This design was run with modified .lib files in place of the original ASAP7 PDK's. Gate delays, capacitances and power were changed (see the excerpt below), so these are not the results of the original ASAP7. The PDK's .lef, .gds and wire RC files are unchanged.

==> src/rtl/level_edge_filter.sv <==
// Glitch filter for a synchronized level: publishes a debounced level,
// one-cycle rise/fall pulses and a saturating accepted-edge count.
module level_edge_filter #(
  parameter int   FILT_CYC = 4,
  parameter int   CNT_W    = 8,
  parameter logic RST_LVL  = 1'b0
) (
  input  logic             clk,
  input  logic             rst_n,
  input  logic             din,
  input  logic             cnt_clr,
  output logic             dout,
  output logic             rise_pls,
  output logic             fall_pls,
  output logic [CNT_W-1:0] edge_cnt,
  output logic             busy
);

  localparam int CW = $clog2(FILT_CYC + 1);
  localparam logic [CW-1:0] LAST = CW'(FILT_CYC - 1);
  localparam logic ONE_CYC = (FILT_CYC == 1);

  typedef enum logic [1:0] {
    LOW,
    CHK_H,
    HIGH,
    CHK_L
  } state_e;

  localparam state_e HOME = RST_LVL ? HIGH : LOW;

  state_e            state_q;
  logic [CW-1:0]     stab_q;
  logic              dout_q;
  logic              rise_q;
  logic              fall_q;
  logic              busy_q;
  logic [CNT_W-1:0]  edge_q;
  logic [CNT_W-1:0]  edge_d;
  logic              acc_r;
  logic              acc_f;

  always_comb begin
    acc_r = 1'b0;
    acc_f = 1'b0;
    case (state_q)
      LOW:   acc_r = din & ONE_CYC;
      CHK_H: acc_r = din & (stab_q == LAST);
      HIGH:  acc_f = ~din & ONE_CYC;
      CHK_L: acc_f = ~din & (stab_q == LAST);
      default: ;
    endcase
  end

  // Clear wins first, then a coincident accept counts on top of it.
  always_comb begin
    edge_d = edge_q;
    if (acc_r || acc_f) begin
      if (cnt_clr)
        edge_d = CNT_W'(1);
      else if (!(&edge_q))
        edge_d = edge_q + CNT_W'(1);
    end else if (cnt_clr) begin
      edge_d = '0;
    end
  end

  always_ff @(posedge clk or negedge rst_n) begin
    if (!rst_n) begin
      state_q <= HOME;
      stab_q  <= '0;
      dout_q  <= RST_LVL;
      rise_q  <= 1'b0;
      fall_q  <= 1'b0;
      busy_q  <= 1'b0;
      edge_q  <= '0;
    end else begin
      rise_q <= acc_r;
      fall_q <= acc_f;
      edge_q <= edge_d;
      case (state_q)
        LOW: begin
          if (acc_r) begin
            state_q <= HIGH;
            dout_q  <= 1'b1;
          end else if (din) begin
            state_q <= CHK_H;
            stab_q  <= CW'(1);
            busy_q  <= 1'b1;
          end
        end
        CHK_H: begin
          if (!din) begin
            state_q <= LOW;
            stab_q  <= '0;
            busy_q  <= 1'b0;
          end else if (acc_r) begin
            state_q <= HIGH;
            stab_q  <= '0;
            dout_q  <= 1'b1;
            busy_q  <= 1'b0;
          end else begin
            stab_q <= stab_q + CW'(1);
          end
        end
        HIGH: begin
          if (acc_f) begin
            state_q <= LOW;
            dout_q  <= 1'b0;
          end else if (!din) begin
            state_q <= CHK_L;
            stab_q  <= CW'(1);
            busy_q  <= 1'b1;
          end
        end
        CHK_L: begin
          if (din) begin
            state_q <= HIGH;
            stab_q  <= '0;
            busy_q  <= 1'b0;
          end else if (acc_f) begin
            state_q <= LOW;
            stab_q  <= '0;
            dout_q  <= 1'b0;
            busy_q  <= 1'b0;
          end else begin
            stab_q <= stab_q + CW'(1);
          end
        end
        default: begin
          state_q <= HOME;
          stab_q  <= '0;
          busy_q  <= 1'b0;
        end
      endcase
    end
  end

  assign dout     = dout_q;
  assign rise_pls = rise_q;
  assign fall_pls = fall_q;
  assign busy     = busy_q;
  assign edge_cnt = edge_q;

endmodule

==> config.mk <==
export PLATFORM = asap7
export DESIGN_NAME = level_edge_filter
export DESIGN_NICKNAME = d
export VERILOG_FILES = /design/src/rtl/level_edge_filter.sv
export SDC_FILE = /design/constraint.sdc
export NUM_CORES = 1
export LEC_CHECK = 0
export BC_NLDM_LIB_FILES = /design/modified/asap7sc7p5t_AO_RVT_FF_nldm_211120.lib /design/modified/asap7sc7p5t_INVBUF_RVT_FF_nldm_220122.lib /design/modified/asap7sc7p5t_OA_RVT_FF_nldm_211120.lib /design/modified/asap7sc7p5t_SIMPLE_RVT_FF_nldm_211120.lib /design/modified/asap7sc7p5t_SEQ_RVT_FF_nldm_220123.lib
export BUFFER_PORTS_ARGS = -buffer_cell BUFx3_ASAP7_75t_R
export CAP_MARGIN = 20
export CORE_MARGIN = 1.5
export CORE_UTILIZATION = 62
export CORNER = BC
export CTS_BUF_LIST = BUFx2_ASAP7_75t_R BUFx4_ASAP7_75t_R BUFx8_ASAP7_75t_R
export CTS_CLUSTER_DIAMETER = 8
export DETAILED_ROUTE_END_ITERATION = 8
export HOLD_SLACK_MARGIN = 8.0
export PLACE_DENSITY = 0.9
export SLEW_MARGIN = 20
export SYNTH_ARGS = -nofsm -noshare
export SYNTH_HDL_FRONTEND = slang
export SYNTH_SLANG_ARGS = --single-unit
export TNS_END_PERCENT = 5
==> constraint.sdc <==
# times in ps, capacitances in fF
create_clock -name clk -period 360 [get_ports clk]
set_input_delay 54 -clock clk [delete_from_list [all_inputs] [get_ports clk]]
set_output_delay 54 -clock clk [all_outputs]
set_load 2 [all_outputs]
==> asap7_excerpts/config.mk <==
# From asap7/config.mk (excerpt)
# The design's config.mk overrides what is set with ?=.
export DONT_USE_CELLS          = *x1p*_ASAP7* *xp*_ASAP7*
export DONT_USE_CELLS          += SDF* ICG*
export IO_PLACER_H             ?= M4
export IO_PLACER_V             ?= M5
export MIN_ROUTING_LAYER       ?= M2
export MIN_CLK_ROUTING_LAYER   ?= M4
export MAX_ROUTING_LAYER       ?= M7
==> asap7_excerpts/tech.lef <==
# From asap7/lef/asap7_tech_1x_201209.lef (excerpt)
LAYER M2
  TYPE ROUTING ;
  DIRECTION HORIZONTAL ;
  WIDTH 0.018 ;
  PITCH 0.045 0.036 ;
END M2
LAYER M3
  TYPE ROUTING ;
  DIRECTION VERTICAL ;
  PITCH 0.036 ;
  WIDTH 0.018 ;
END M3
LAYER M4
  TYPE ROUTING ;
  DIRECTION HORIZONTAL ;
  PITCH 0.048 ;
  WIDTH 0.024 ;
END M4
LAYER M5
  TYPE ROUTING ;
  DIRECTION VERTICAL ;
  PITCH 0.048 ;
  WIDTH 0.024 ;
END M5
LAYER M6
  TYPE ROUTING ;
  DIRECTION HORIZONTAL ;
  PITCH 0.064 ;
  WIDTH 0.032 ;
END M6
LAYER M7
  TYPE ROUTING ;
  DIRECTION VERTICAL ;
  PITCH 0.064 ;
  WIDTH 0.032 ;
  TYPE ROUTING ;
  DIRECTION VERTICAL ;
END M7
# From asap7/lef/asap7sc7p5t_28_R_1x_220121a.lef (excerpt)
SITE asap7sc7p5t
  CLASS CORE ;
  SIZE 0.054 BY 0.270 ;
END asap7sc7p5t
==> asap7_excerpts/setRC.tcl <==
# From asap7/setRC.tcl (excerpt)
# kohm/um and fF/um, for estimates until the routed wires are extracted.
set_layer_rc -layer M2 -resistance 4.62311E-02 -capacitance 1.84542E-01
set_layer_rc -layer M3 -resistance 3.63251E-02 -capacitance 1.53955E-01
set_layer_rc -layer M4 -resistance 2.03083E-02 -capacitance 1.89434E-01
set_layer_rc -layer M5 -resistance 1.93005E-02 -capacitance 1.71593E-01
set_layer_rc -layer M6 -resistance 1.18619E-02 -capacitance 1.76146E-01
set_layer_rc -layer M7 -resistance 1.25311E-02 -capacitance 1.47030E-01
set_wire_rc -signal -resistance 3.23151E-02 -capacitance 1.73323E-01
set_wire_rc -clock -resistance 5.13971E-02 -capacitance 1.44549E-01
==> asap7_excerpts/modified/cells.lib <==
/* modified .lib: these are not the original PDK's values */
/* Excerpt of the modified library that the flow read. It holds, for a selection of cell families,
   the type with the most instances after synthesis of run 1. It also covers part of the worst setup
   path after layout of run 1. Some of that path's arcs have their delay table, with only the index
   points near the path's slews and loads. Where several tables fit an arc's edges, the slowest sets
   its delay; tables that set no delay on this path are left out. Further tables are examples, with
   their first few index points only. Units and nominal conditions, the same in each file, are given
   once. Everything else is left out. */
/* /design/modified/asap7sc7p5t_AO_RVT_FF_nldm_211120.lib (modified) */
library (asap7sc7p5t_AO_RVT_FF_nldm_211120) {
  delay_model : table_lookup;
  capacitive_load_unit (1,ff);
  leakage_power_unit : "1pW";
  time_unit : "1ps";
  voltage_unit : "1V";
  input_threshold_pct_fall : 50;
  input_threshold_pct_rise : 50;
  nom_voltage : 0.77;
  output_threshold_pct_fall : 50;
  output_threshold_pct_rise : 50;
  slew_lower_threshold_pct_fall : 10;
  slew_lower_threshold_pct_rise : 10;
  slew_upper_threshold_pct_fall : 90;
  slew_upper_threshold_pct_rise : 90;
  lu_table_template (delay_template_7x7_x1) {
    variable_1 : input_net_transition;
    variable_2 : total_output_net_capacitance;
  }
  cell (AO21x1_ASAP7_75t_R) {
    area : 0.08748;
    leakage_power () {
      value : 102.519;
    }
    pin (Y) {
      direction : output;
      function : "(A1 * A2) + (B)";
      timing () {
        related_pin : "A1";
        timing_sense : positive_unate;
        timing_type : combinational;
        cell_rise (delay_template_7x7_x1) {
          index_1 ("5, 10");
          index_2 ("0.72, 1.44, 2.88");
          values ( \
            "9.96746, 11.8062, 15.0998", \
            "10.6772, 12.519, 15.8081" \
          );
        }
      }
    }
    pin (A1) {
      direction : input;
      capacitance : 0.458806;
    }
    pin (A2) {
      direction : input;
      capacitance : 0.469288;
    }
    pin (B) {
      direction : input;
      capacitance : 0.469503;
    }
  }
}
/* /design/modified/asap7sc7p5t_INVBUF_RVT_FF_nldm_220122.lib (modified) */
library (asap7sc7p5t_INVBUF_RVT_FF_nldm_211120) {
  lu_table_template (delay_template_7x7_x1) {
    variable_1 : input_net_transition;
    variable_2 : total_output_net_capacitance;
  }
  power_lut_template (power_template_7x7_x1) {
    variable_1 : input_transition_time;
    variable_2 : total_output_net_capacitance;
  }
  cell (BUFx2_ASAP7_75t_R) {
    area : 0.0729;
    leakage_power () {
      value : 138.296;
    }
    pin (Y) {
      direction : output;
      function : "A";
      timing () {
        related_pin : "A";
        timing_sense : positive_unate;
        timing_type : combinational;
        cell_rise (delay_template_7x7_x1) {
          index_1 ("5, 10, 20");
          index_2 ("1.44, 2.88, 5.76");
          values ( \
            "11.1647, 13.1768, 16.7448", \
            "12.5062, 14.5133, 18.0834", \
            "14.8837, 16.8782, 20.4393" \
          );
        }
      }
    }
    pin (A) {
      direction : input;
      capacitance : 0.519338;
    }
  }
  cell (INVx1_ASAP7_75t_R) {
    area : 0.04374;
    leakage_power () {
      value : 66.8632;
    }
    pin (Y) {
      direction : output;
      function : "!A";
      timing () {
        related_pin : "A";
        timing_sense : negative_unate;
        timing_type : combinational;
        cell_rise (delay_template_7x7_x1) {
          index_1 ("5, 10, 20");
          index_2 ("0.72, 1.44");
          values ( \
            "6.07471, 8.38454", \
            "7.80342, 10.3514", \
            "10.2499, 13.6344" \
          );
        }
      }
      internal_power () {
        related_pin : "A";
        rise_power (power_template_7x7_x1) {
          index_1 ("5, 10, 20");
          index_2 ("0.72, 1.44");
          values ( \
            "0.254466, 0.262076", \
            "0.245007, 0.249587", \
            "0.248311, 0.250101" \
          );
        }
      }
    }
    pin (A) {
      direction : input;
      capacitance : 0.540136;
    }
  }
}
/* /design/modified/asap7sc7p5t_OA_RVT_FF_nldm_211120.lib (modified) */
library (asap7sc7p5t_OA_RVT_FF_nldm_211120) {
  lu_table_template (delay_template_7x7_x1) {
    variable_1 : input_net_transition;
    variable_2 : total_output_net_capacitance;
  }
  cell (OAI21x1_ASAP7_75t_R) {
    area : 0.11664;
    leakage_power () {
      value : 125.457;
    }
    pin (Y) {
      direction : output;
      function : "(!A1 * !A2) + (!B)";
      timing () {
        related_pin : "A1";
        timing_sense : negative_unate;
        timing_type : combinational;
        cell_rise (delay_template_7x7_x1) {
          index_1 ("5, 10");
          index_2 ("0.72, 1.44");
          values ( \
            "6.328, 7.91823", \
            "7.5775, 9.14278" \
          );
        }
      }
    }
    pin (A1) {
      direction : input;
      capacitance : 0.917015;
    }
    pin (A2) {
      direction : input;
      capacitance : 0.798401;
    }
    pin (B) {
      direction : input;
      capacitance : 1.02038;
    }
  }
}
/* /design/modified/asap7sc7p5t_SIMPLE_RVT_FF_nldm_211120.lib (modified) */
library (asap7sc7p5t_SIMPLE_RVT_FF_nldm_250407) {
  lu_table_template (delay_template_7x7) {
    variable_1 : input_net_transition;
    variable_2 : total_output_net_capacitance;
  }
  power_lut_template (power_template_7x7) {
    variable_1 : input_transition_time;
    variable_2 : total_output_net_capacitance;
  }
  cell (AND3x1_ASAP7_75t_R) {
    area : 0.08748;
    cell_leakage_power : 68.3512;
    leakage_power () {
      value : 68.3512;
    }
    pin (Y) {
      direction : output;
      function : "(A * B * C)";
      timing () {
        related_pin : "B";
        timing_sense : positive_unate;
        timing_type : combinational;
        cell_fall (delay_template_7x7) {
          index_1 ("10, 20");
          index_2 ("0.72, 1.44, 2.88");
          values ( \
            "11.87, 13.7014, 17.0379", \
            "14.4059, 16.2829, 19.6598" \
          );
        }
      }
      internal_power () {
        related_pin : "C";
        rise_power (power_template_7x7) {
          index_1 ("5, 10, 20");
          index_2 ("0.72, 1.44, 2.88");
          values ( \
            "0.517839, 0.531901, 0.548871", \
            "0.502569, 0.51648, 0.533503", \
            "0.488402, 0.497503, 0.512666" \
          );
        }
      }
    }
    pin (A) {
      direction : input;
      capacitance : 0.705588;
    }
    pin (B) {
      direction : input;
      capacitance : 0.661443;
    }
    pin (C) {
      direction : input;
      capacitance : 0.69705;
    }
  }
  cell (NAND2x1_ASAP7_75t_R) {
    area : 0.08748;
    cell_leakage_power : 83.9762;
    leakage_power () {
      value : 83.9762;
    }
    pin (Y) {
      direction : output;
      function : "(!A) + (!B)";
      timing () {
        related_pin : "A";
        timing_sense : negative_unate;
        timing_type : combinational;
        cell_rise (delay_template_7x7) {
          index_1 ("5, 10");
          index_2 ("0.72, 1.44");
          values ( \
            "5.42846, 6.83004", \
            "6.57579, 7.98574" \
          );
        }
      }
    }
    pin (A) {
      direction : input;
      capacitance : 0.766076;
    }
    pin (B) {
      direction : input;
      capacitance : 0.76719;
    }
  }
  cell (NOR2x1_ASAP7_75t_R) {
    area : 0.08748;
    cell_leakage_power : 100.003;
    leakage_power () {
      value : 100.003;
    }
    pin (Y) {
      direction : output;
      function : "(!A * !B)";
      timing () {
        related_pin : "A";
        timing_sense : negative_unate;
        timing_type : combinational;
        cell_rise (delay_template_7x7) {
          index_1 ("5, 10, 20");
          index_2 ("0.72, 1.44");
          values ( \
            "6.38392, 8.16131", \
            "7.53061, 9.36473", \
            "9.00791, 11.1947" \
          );
        }
      }
    }
    pin (A) {
      direction : input;
      capacitance : 1.05676;
    }
    pin (B) {
      direction : input;
      capacitance : 1.07106;
    }
  }
  cell (OR5x1_ASAP7_75t_R) {
    area : 0.11664;
    cell_leakage_power : 68.367;
    leakage_power () {
      value : 68.367;
    }
    pin (Y) {
      direction : output;
      function : "(A) + (B) + (C) + (D) + (E)";
      timing () {
        related_pin : "D";
        timing_sense : positive_unate;
        timing_type : combinational;
        cell_fall (delay_template_7x7) {
          index_1 ("10, 20, 40");
          index_2 ("0.72, 1.44, 2.88, 5.76");
          values ( \
            "33.8657, 37.2329, 42.6854, 51.6992", \
            "35.6182, 38.9853, 44.4347, 53.4502", \
            "38.5756, 41.9733, 47.4528, 56.4766" \
          );
        }
      }
    }
    pin (A) {
      direction : input;
      capacitance : 0.414158;
    }
    pin (B) {
      direction : input;
      capacitance : 0.381409;
    }
    pin (C) {
      direction : input;
      capacitance : 0.379946;
    }
    pin (D) {
      direction : input;
      capacitance : 0.380242;
    }
    pin (E) {
      direction : input;
      capacitance : 0.410004;
    }
  }
  cell (TIEHIx1_ASAP7_75t_R) {
    area : 0.04374;
    cell_leakage_power : 1.41835;
    leakage_power () {
      value : 1.41835;
    }
    pin (H) {
      direction : output;
      function : "1";
    }
  }
  cell (XNOR2x2_ASAP7_75t_R) {
    area : 0.16038;
    cell_leakage_power : 296.381;
    leakage_power () {
      value : 296.381;
    }
    pin (Y) {
      direction : output;
      function : "(A * B) + (!A * !B)";
    }
    pin (A) {
      direction : input;
      capacitance : 0.790035;
    }
    pin (B) {
      direction : input;
      capacitance : 0.740468;
    }
  }
  cell (XOR2x2_ASAP7_75t_R) {
    area : 0.16038;
    pin (Y) {
      direction : output;
      function : "(A * !B) + (!A * B)";
      timing () {
        related_pin : "A";
        timing_sense : positive_unate;
        timing_type : combinational;
        when : "!B";
        cell_fall (delay_template_7x7) {
          index_1 ("10, 20, 40");
          index_2 ("2.88, 5.76, 11.52");
          values ( \
            "24.4602, 28.9919, 36.877", \
            "27.8548, 32.3833, 40.2631", \
            "33.7068, 38.3095, 46.2178" \
          );
        }
      }
    }
    pin (A) {
      direction : input;
      capacitance : 0.726953;
    }
    pin (B) {
      direction : input;
      capacitance : 0.78967;
    }
  }
}
/* /design/modified/asap7sc7p5t_SEQ_RVT_FF_nldm_220123.lib (modified) */
library (asap7sc7p5t_SEQ_RVT_FF_nldm_220123) {
  lu_table_template (delay_template_7x7) {
    variable_1 : input_net_transition;
    variable_2 : total_output_net_capacitance;
  }
  power_lut_template (passive_power_template_7x1) {
    variable_1 : input_transition_time;
  }
  cell (DFFASRHQNx1_ASAP7_75t_R) {
    area : 0.37908;
    leakage_power () {
      value : 291.727;
    }
    pin (QN) {
      direction : output;
      function : "IQN";
      timing () {
        related_pin : "CLK";
        timing_sense : non_unate;
        timing_type : rising_edge;
        cell_fall (delay_template_7x7) {
          index_1 ("5, 10, 20");
          index_2 ("1.44, 2.88, 5.76, 11.52");
          values ( \
            "44.0804, 50.9647, 61.465, 78.399", \
            "45.7559, 52.641, 63.1381, 80.0715", \
            "48.8036, 55.698, 66.1957, 83.1261" \
          );
        }
      }
    }
    pin (CLK) {
      direction : input;
      capacitance : 0.367301;
      internal_power () {
        when : "(!D * !RESETN * !SETN * !QN)";
        rise_power (passive_power_template_7x1) {
          index_1 ("5, 10");
          values ( \
            "0.337845, 0.332957" \
          );
        }
      }
    }
    pin (D) {
      direction : input;
      capacitance : 0.455103;
    }
    pin (RESETN) {
      direction : input;
      capacitance : 0.586124;
    }
    pin (SETN) {
      direction : input;
      capacitance : 0.850056;
    }
    ff (IQN,IQNN) {
      clear : "!SETN";
      clocked_on : "CLK";
      next_state : "!D";
      preset : "!RESETN";
    }
  }
}
The following results are with the modified .lib, not the original.
; ---- Cells and area after synthesis of run 1, for the excerpt's cell types
[synth_cell_usage]
columns = cell, count, total_area_um2
row1 = DFFASRHQNx1, 16, 6.065
row2 = INVx1, 16, 0.700
row3 = AND3x1, 6, 0.525
row4 = NOR2x1, 5, 0.437
row5 = OAI21x1, 4, 0.467
row6 = OR5x1, 4, 0.467
row7 = AO21x1, 4, 0.350
row8 = BUFx2, 3, 0.219
row9 = NAND2x1, 2, 0.175
row10 = XNOR2x2, 1, 0.160
row11 = XOR2x2, 1, 0.160
row12 = TIEHIx1, 1, 0.044
row13 = other types (14), 29, 3.295
row14 = total, 92, 13.064

; ---- Slew, load and delay along the final worst setup path of run 1
; Loads are pin plus wire capacitance. Wire resistance can move a delay away from a plain table lookup.
[layout_path_start]
path_kind = register to register
launch_clk_at_ps = 25.1
[layout_arcs]
columns = cell, arc, edges, wire_delay_in_ps, in_slew_ps, load_cap_fF, cell_delay_ps
row1 = DFFASRHQNx1, CLK -> QN, rise -> fall, 0.0, 13.7, 4.30, 58.6
row2 = XOR2x2, A -> Y, fall -> fall, 0.6, 38.8, 4.76, 36.1
row3 = OR5x1, D -> Y, fall -> fall, 0.5, 19.5, 3.66, 46.7
row4 = OR5x1, D -> Y, fall -> fall, 0.3, 29.3, 0.78, 37.3
row5 = AND3x1, B -> Y, fall -> fall, 0.1, 12.5, 0.52, 12.0
[layout_path_end]
t_arrival_ps = 217.1
required_ps = 382.0
setup_slack_ps = 164.9

The following results are with the modified .lib, not the original.
==> flow_summary_export.csv, run 1 <==
group,metric,value,unit
grt,overflow,0,
min_path,hp-class,"in -> async",
layout,area_delta_synth_final,20.0,%
clock_network,cts_resized,0,
clock_network,cts_sinks,16,
routing,drt-initial-drc-count,40,
sta,fin_crit_sh,0.542,
placed_design,place_hpwl,181,um
pwr,power.switching,0.0605,mW
synth,yosysSeqAreaShare,0.464,
routing,dr_total_vias,942,
floorplanning,ioPinCount,16,
grt,grt_max_degree,17,
sta,fmax,5.13,GHz
worst_setup_path,worstSetupPathType,"reg -> reg",
clock_network,cts.path.max_buffers,2,
flow_run,max_cap_violations,0,
routing,wl_m4,23,um
clock_network,clkTransAtPathRegs,14,ps
worst_setup_path,critPathMaxFanout,7,
sta,setup_viol,0,
sta,worst_slew_pin_slew,48.4,ps
sta,rsz0062_at_grt,"false",
placed_design,place_ws,167,ps
floorplanning,die_area,57.6,um^2
floorplanning,die_w,7.59,um
grt,grt.total_usage,0.0504,
sta,period_needed,195,ps
outcome,outcome,"finished clean",
routing,first_pass_iters,3,
pwr,power.density,12800,nW/um^2
floorplanning,initial_core_util,0.667,
pwr,vdd_drop_max,5.35,mV
grt,grt_pass1_wl,387,um
routing,wl,224,um
pwr,seq_power_share,0.395,
clock_network,numCtsBuffers,3,
routing,wl_per_cell,1.47,um
clock_network,root_buffer,"BUFx2",
clock_network,cts_hold_buf,0,
sta,tns,0,ps
worst_setup_path,reg2regPathDepth,4,
layout,nFillCells,112,
placed_design,gp_congestion,0.524,
pwr,switching_share,0.302,
synth,syn_area,13.1,um^2
layout,multi_input_area,5.74,um^2
pwr,p_int,0.140,mW
floorplanning,die_y,7.59,um
placed_design,port_buffers,15,
routing,wl_m2,79,um
grt,grt_pass1_vias,886,
worst_setup_path,worstReg2RegStart,"state_q[1]",
clock_network,cts_tree,"done",
layout,nets,126,
sta,slew_headroom,0.849,
sta,hold_violations,0,
sta,slew_violations,0,
routing,routed.top_layer,"M5",
routing,route.detailed.drc,0,
clock_network,postCtsSetupRepairBufs,0,
floorplanning,coreArea,19.6,um^2
layout,antenna_cells,0,
sta,clock_skew,1.35,ps
sta,worst_slack,165,ps
worst_setup_path,worstSetupStartpoint,"state_q[1]",
layout,final-seq-area,6.07,um^2
pwr,comb_power_share,0.432,
synth,syn_inst,92,
worst_setup_path,worstPathArrival,217,ps
clock_network,worstSkewPairLatency,25,ps
layout,drive_gt1_frac,0.292,
routing,routed_via_density,6.20,
pwr,leakage,10.7,nW
routing,ant_nets,0,
clock_network,h-tree-depth,1,
synth,yosys_warnings,1,
synth,synth.distinct_cells,26,
worst_setup_path,worstSetupStartpointType,"flip-flop",
worst_setup_path,cp.required,382,ps
routing,m3_length,114,um
synth,syn_area_per_cell,0.142,um^2
floorplanning,rows,16,
worst_setup_path,end_kind,"flip-flop",
pwr,clkPwrFrac,0.172,
synth,ys_seq_elements,16,
## worst paths after layout
path / end / slack [ps]
max in group asynchronous: edge_cnt[0] / 328
setup reg to reg: edge_cnt[5] / 165
hold / removal: edge_cnt[2] / 19
min in group clk: edge_cnt[7] / 33
hold reg to reg: stab_q[2] / 42
setup / recovery: edge_cnt[5] / 165
## critical path, cell delays in order (launching register included)
cell and delay [ps]:
DFFASRHQNx1 59, XOR2x2 36, OR5x1 47, OR5x1 37, AND3x1 12
## Yosys cell counts
cell type	instances	area share
AND3x1	6	0.040
DFFASRHQNx1	16	0.46
OR2x2	3	0.020
XOR2x2	1	0.012
NAND2x1	2	0.013
AO21x1	4	0.027
AO31x2	1	0.018
AND5x1	1	0.0089
INVx1	16	0.054
AOI21x1	2	0.018
NOR3x1	1	0.012
OR4x2	3	0.027
OA21x2	1	0.0078
OR3x1	4	0.027
AND4x1	1	0.0078
OR4x1	3	0.023
AND2x2	2	0.013
BUFx2	3	0.017
OR3x4	2	0.020
BUFx6f	2	0.022
OR5x1	4	0.036
TIEHIx1	1	0.0033
OAI21x1	4	0.036
NOR2x1	5	0.033
OA211x2	3	0.027
XNOR2x2	1	0.012
## layer usage
layer  GRT usage  vias to the layer above
M2         0.110                      523
M4        0.0171                       11
M7             0                        -
M3         0.104                       53
M1             -                      355
M6             0                        0
M5        0.0137                        0
## cell type report
class | count | share of cell area
repair buffers | 15 | 0.0837
clock buffers | 3 | 0.0140
flip-flops and latches | 16 | 0.387
tie cells | 16 | 0.0447
well taps | 32 | 0.0595
multi-input cells | 54 | 0.367
inverters | 16 | 0.0447
## placed cells by master (no fill, tap or decap)
cell,synthesis,routed
OR3x1,4,4
AND5x1,1,1
AND4x1,1,1
OA211x2,3,3
OR4x1,3,3
OR5x1,4,4
XOR2x2,1,1
NAND2x1,2,2
OA21x2,1,1
AND3x1,6,6
OR4x2,3,3
BUFx2,3,3
NOR3x1,1,1
OR3x4,2,2
XNOR2x2,1,1
TIEHIx1,1,16
OR2x2,3,3
OAI21x1,4,4
DFFASRHQNx1,16,16
INVx1,16,16
AND2x2,2,2
AOI21x1,2,2
NOR2x1,5,5
AO31x2,1,1
AO21x1,4,4
BUFx3,0,15
## metrics by stage
step | utilization | power [mW] | instances | hold slack, ps | area (um^2)
final | 0.800 | 0.200 | 152 | 19.2 | 15.7
after global routing | 0.800 | 0.207 | 152 | 19.2 | 15.7
after CTS | 0.800 | 0.200 | 152 | 19.4 | 15.7
after detailed placement | 0.789 | 0.167 | 149 | 41.8 | 15.5
after global placement | 0.789 | 0.166 | 149 | 40.9 | 15.5
after floorplan | - | 0.156 | 107 | 35.6 | 13.7
## cells by family after synthesis
kind of cell	share of synthesized area
AO/OA/AOI/OAI	0.133
AND/OR/NAND/NOR	0.282
other	0.00335
XOR/XNOR	0.0246
flip-flops	0.464
buffers and inverters	0.0926
## power groups by stage
| stage | Sequential [mW] | Clock (mW) | Combinational [mW] |
|---|---|---|---|
| floorplan | 0.0738 | 0 | 0.0823 |
| global placement | 0.0794 | 0 | 0.0863 |
| detailed placement | 0.0800 | 0 | 0.0866 |
| CTS | 0.0790 | 0.0347 | 0.0868 |
| global route | 0.0804 | 0.0367 | 0.0901 |
| finish | 0.0790 | 0.0345 | 0.0865 |
## sequential cells by signal (all words and copies together), names as in the netlist
register  count
edge_cnt      8
stab_q        3
busy          1
dout          1
fall_pls      1
rise_pls      1
state_q       1
Power figures use the tool's default switching activity.
==> run 2: changes to the inputs <==
--- a/config.mk
+++ b/config.mk
@@ -5,17 +5,18 @@
 export SDC_FILE = /design/constraint.sdc
 export NUM_CORES = 1
 export LEC_CHECK = 0
+export ABC_AREA = 1
 export BC_NLDM_LIB_FILES = /design/modified/asap7sc7p5t_AO_RVT_FF_nldm_211120.lib /design/modified/asap7sc7p5t_INVBUF_RVT_FF_nldm_220122.lib /design/modified/asap7sc7p5t_OA_RVT_FF_nldm_211120.lib /design/modified/asap7sc7p5t_SIMPLE_RVT_FF_nldm_211120.lib /design/modified/asap7sc7p5t_SEQ_RVT_FF_nldm_220123.lib
 export BUFFER_PORTS_ARGS = -buffer_cell BUFx3_ASAP7_75t_R
 export CAP_MARGIN = 20
 export CORE_MARGIN = 1.5
-export CORE_UTILIZATION = 62
+export CORE_UTILIZATION = 59
 export CORNER = BC
 export CTS_BUF_LIST = BUFx2_ASAP7_75t_R BUFx4_ASAP7_75t_R BUFx8_ASAP7_75t_R
 export CTS_CLUSTER_DIAMETER = 8
 export DETAILED_ROUTE_END_ITERATION = 8
 export HOLD_SLACK_MARGIN = 8.0
-export PLACE_DENSITY = 0.9
+export PLACE_DENSITY = 0.85
 export SLEW_MARGIN = 20
 export SYNTH_ARGS = -nofsm -noshare
 export SYNTH_HDL_FRONTEND = slang
==> constraint.sdc (replaced) <==
# times in ps, capacitances in fF
create_clock -name clk -period 200 [get_ports clk]
set_input_delay 30 -clock clk [delete_from_list [all_inputs] [get_ports clk]]
set_output_delay 30 -clock clk [all_outputs]
set_load 2 [all_outputs]
The following results are with the modified .lib, not the original.
==> run 2 against run 1 <==
Against the previous run: clock skew increased by 0.68 ps; combinational power rose by 92%; power up 100%; worst hold slack worse by 7.5 ps; critical path depth down 2; final area up 28%; first-iteration DRC count fell by 63%; core utilization down 5.5 points; worst setup slack lost 110 ps; critical path type is now reg -> out; critical endpoint is now edge_cnt[4].
==> flow_summary_export.csv, run 2 <==
group,metric,value,unit
worst_setup_path,end_kind,"output pin",
grt,grt_max_degree,17,
sta,whs,11.7,ps
synth,yosys-top-cells-area,"DFFASRHQNx1, NAND2x1, NAND2x2, NAND3x1, NOR2x1",
sta,worst_slew_pin_slew,44.8,ps
synth,ys_async_sr_fraction,1.00,
routing,ant_nets,0,
synth,synth_area_leader_cell,"DFFASRHQNx1",
synth,yosys_warnings,1,
placed_design,port_buffers,15,
outcome,outcome,"finished clean",
floorplanning,die_y,8.27,um
floorplanning,rows,19,
pwr,seq_power_share,0.337,
synth,syn_area_per_cell,0.140,um^2
sta,period_needed,149,ps
worst_setup_path,path_depth,2,
pwr,comb_power_share,0.408,
routing,first_pass_iters,4,
layout,nets,158,
routing,routed.top_layer,"M5",
floorplanning,coreArea,26.9,um^2
floorplanning,die_w,8.27,um
layout,drive_gt1_frac,0.333,
grt,grt_pass1_wl,428,um
synth,ys_seq_elements,16,
sta,slew_headroom,0.860,
sta,slew_violations,0,
worst_setup_path,path_buf_inv,2,
routing,wl_m4,21,um
synth,ys_top_cells_by_count,"NAND2x1, DFFASRHQNx1, NOR2x1",
sta,setup_viol,0,
sta,worst_slack,50.6,ps
clock_network,cts_resized,0,
sta,fin_crit_sh,0.747,
synth,syn_area,16.4,um^2
worst_setup_path,worstReg2RegStart,"edge_cnt[0]",
clock_network,cts_sinks,16,
worst_setup_path,worstSetupPathType,"reg -> out",
floorplanning,die_area,68.4,um^2
worst_setup_path,path_cells,"INVx3, BUFx3",
pwr,clkPwrFrac,0.254,
worst_setup_path,critPathMaxFanout,4,
pwr,leakage,15.3,nW
routing,dr_total_vias,998,
flow_run,max_cap_violations,0,
pwr,power.switching,0.136,mW
routing,wl_per_cell,1.31,um
clock_network,worstSkewPairLatency,26,ps
worst_setup_path,slowest_delay,61,ps
clock_network,root_buffer,"BUFx2",
worst_setup_path,cpLargestDelayFamily,"flip-flops",
routing,route.detailed.drc,0,
worst_setup_path,r2r_slack,57,ps
routing,drt-initial-drc-count,15,
synth,synth.top_cell.area_share,0.370,
synth,synth.most_common_cell,"NAND2x1",
worst_setup_path,worstPathArrival,119,ps
synth,yosysSeqAreaShare,0.370,
sta,tns,0,ps
pwr,switching_share,0.335,
placed_design,gp_congestion,0.485,
layout,mostFrequentLayoutCells,"NAND2x1, DFFASRHQNx1, TIEHIx1",
clock_network,cts.path.max_buffers,2,
pwr,power.density,20300,nW/um^2
grt,grt.total_usage,0.0482,
pwr,power.total,0.405,mW
clock_network,numCtsBuffers,3,
sta,hold_violations,0,
placed_design,dpl_cell_area,19.5,um^2
worst_setup_path,crit_slowest_cell,"DFFASRHQNx1",
pwr,p_int,0.269,mW
routing,wl_m2,91,um
layout,layout_commonest_cell,"NAND2x1",
layout,largest_reg_flops,8,
sta,clock_skew,2.03,ps
grt,overflow,0,
clock_network,clkTransAtPathRegs,16,ps
layout,antenna_cells,0,
worst_setup_path,cp.required,170,ps
grt,grt_pass1_vias,992,
layout,area_delta_synth_final,22.0,%
routing,m3_length,129,um
synth,synth.distinct_cells,20,
min_path,hp-class,"in -> reg",
worst_setup_path,reg2reg_to,"edge_cnt[4]",
layout,final_area,20.0,um^2
clock_network,cts_tree,"done",
worst_setup_path,worstSetupStartpointType,"flip-flop",
sta,rsz0062_at_grt,"false",
floorplanning,ioPinCount,16,
synth,syn_inst,117,
floorplanning,initial_core_util,0.610,
routing,wl,251,um
placed_design,place_ws,57.3,ps
worst_setup_path,reg2regPathDepth,5,
sta,fmax,6.69,GHz
clock_network,h-tree-depth,1,
worst_setup_path,worstSetupStartpoint,"edge_cnt[4]",
pwr,vdd_drop_max,13.0,mV
synth,synth_ff_type,"DFFASRHQNx1",
worst_setup_path,cp-endpoint,"edge_cnt[4]",
routing,routed_via_density,5.23,
placed_design,place_hpwl,206,um
==> run 2: changes by cell type after synthesis, moves of 4 or more <==
cell     delta
NAND2x2    +10
NAND2x1    +25
NAND3x1     +9
OR5x1       -4
OR3x1       -4
AND3x1      -6
NOR2x1      +8
INVx1       -6
INVx2       +7
==> run 2: stage by stage <==
step,instances,utilization
finish,191,0.745
detailed placement,185,0.725
floorplan,132,-
global placement,185,0.725
global route,191,0.745
CTS,191,0.745
==> run 2: cell families after synthesis <==
family | count (synthesis) | synth area share
flip-flops | 16 | 0.370
XOR/XNOR | 4 | 0.0400
AND/OR/NAND/NOR | 62 | 0.426
buffers and inverters | 22 | 0.0782
other | 1 | 0.00267
AO/OA/AOI/OAI | 12 | 0.0836
==> run 2: what timing repair did <==
| action | in CTS | in global routing |
|---|---|---|
| hold buffers | 2 | 0 |
| setup buffers | 0 | 0 |
| endpoints found under the hold margin | 16 | 0 |
| setup endpoints to repair | 0 | 0 |
==> run 2: area by class of cell <==
type	count	area [um^2]
Multi-Input combinational cell	78	9.01
Fill cell	147	6.85
Sequential cell	16	6.07
Timing Repair Buffer	17	1.46
Inverter	22	1.28
Tap cell	38	1.11
Tie cell	16	0.700
Clock buffer	4	0.394
==> run 2: power by group through the flow <==
stage	registers (mW)	clock network [mW]	logic (mW)
floorplan	0.137	0	0.128
global placement	0.139	0	0.161
detailed placement	0.140	0	0.165
CTS	0.137	0.104	0.167
global route	0.138	0.107	0.173
finish	0.137	0.103	0.166
==> run 2: routing by layer <==
layer / global-route usage / vias to the layer above
M1: - / 404
M2: 0.104 / 531
M3: 0.100 / 52
M4: 0.0151 / 11
M5: 0.0135 / 0
M6: 0 / 0
M7: 0 / -
==> run 2: worst min-delay path by stage <==
stage / start / end / cells after the start
floorplan: rst_n / busy / 0
global placement: rst_n / state_q[1] / 1
detailed placement: rst_n / dout / 1
CTS: din / state_q[1] / 2
global route: din / state_q[1] / 2
finish: din / state_q[1] / 2
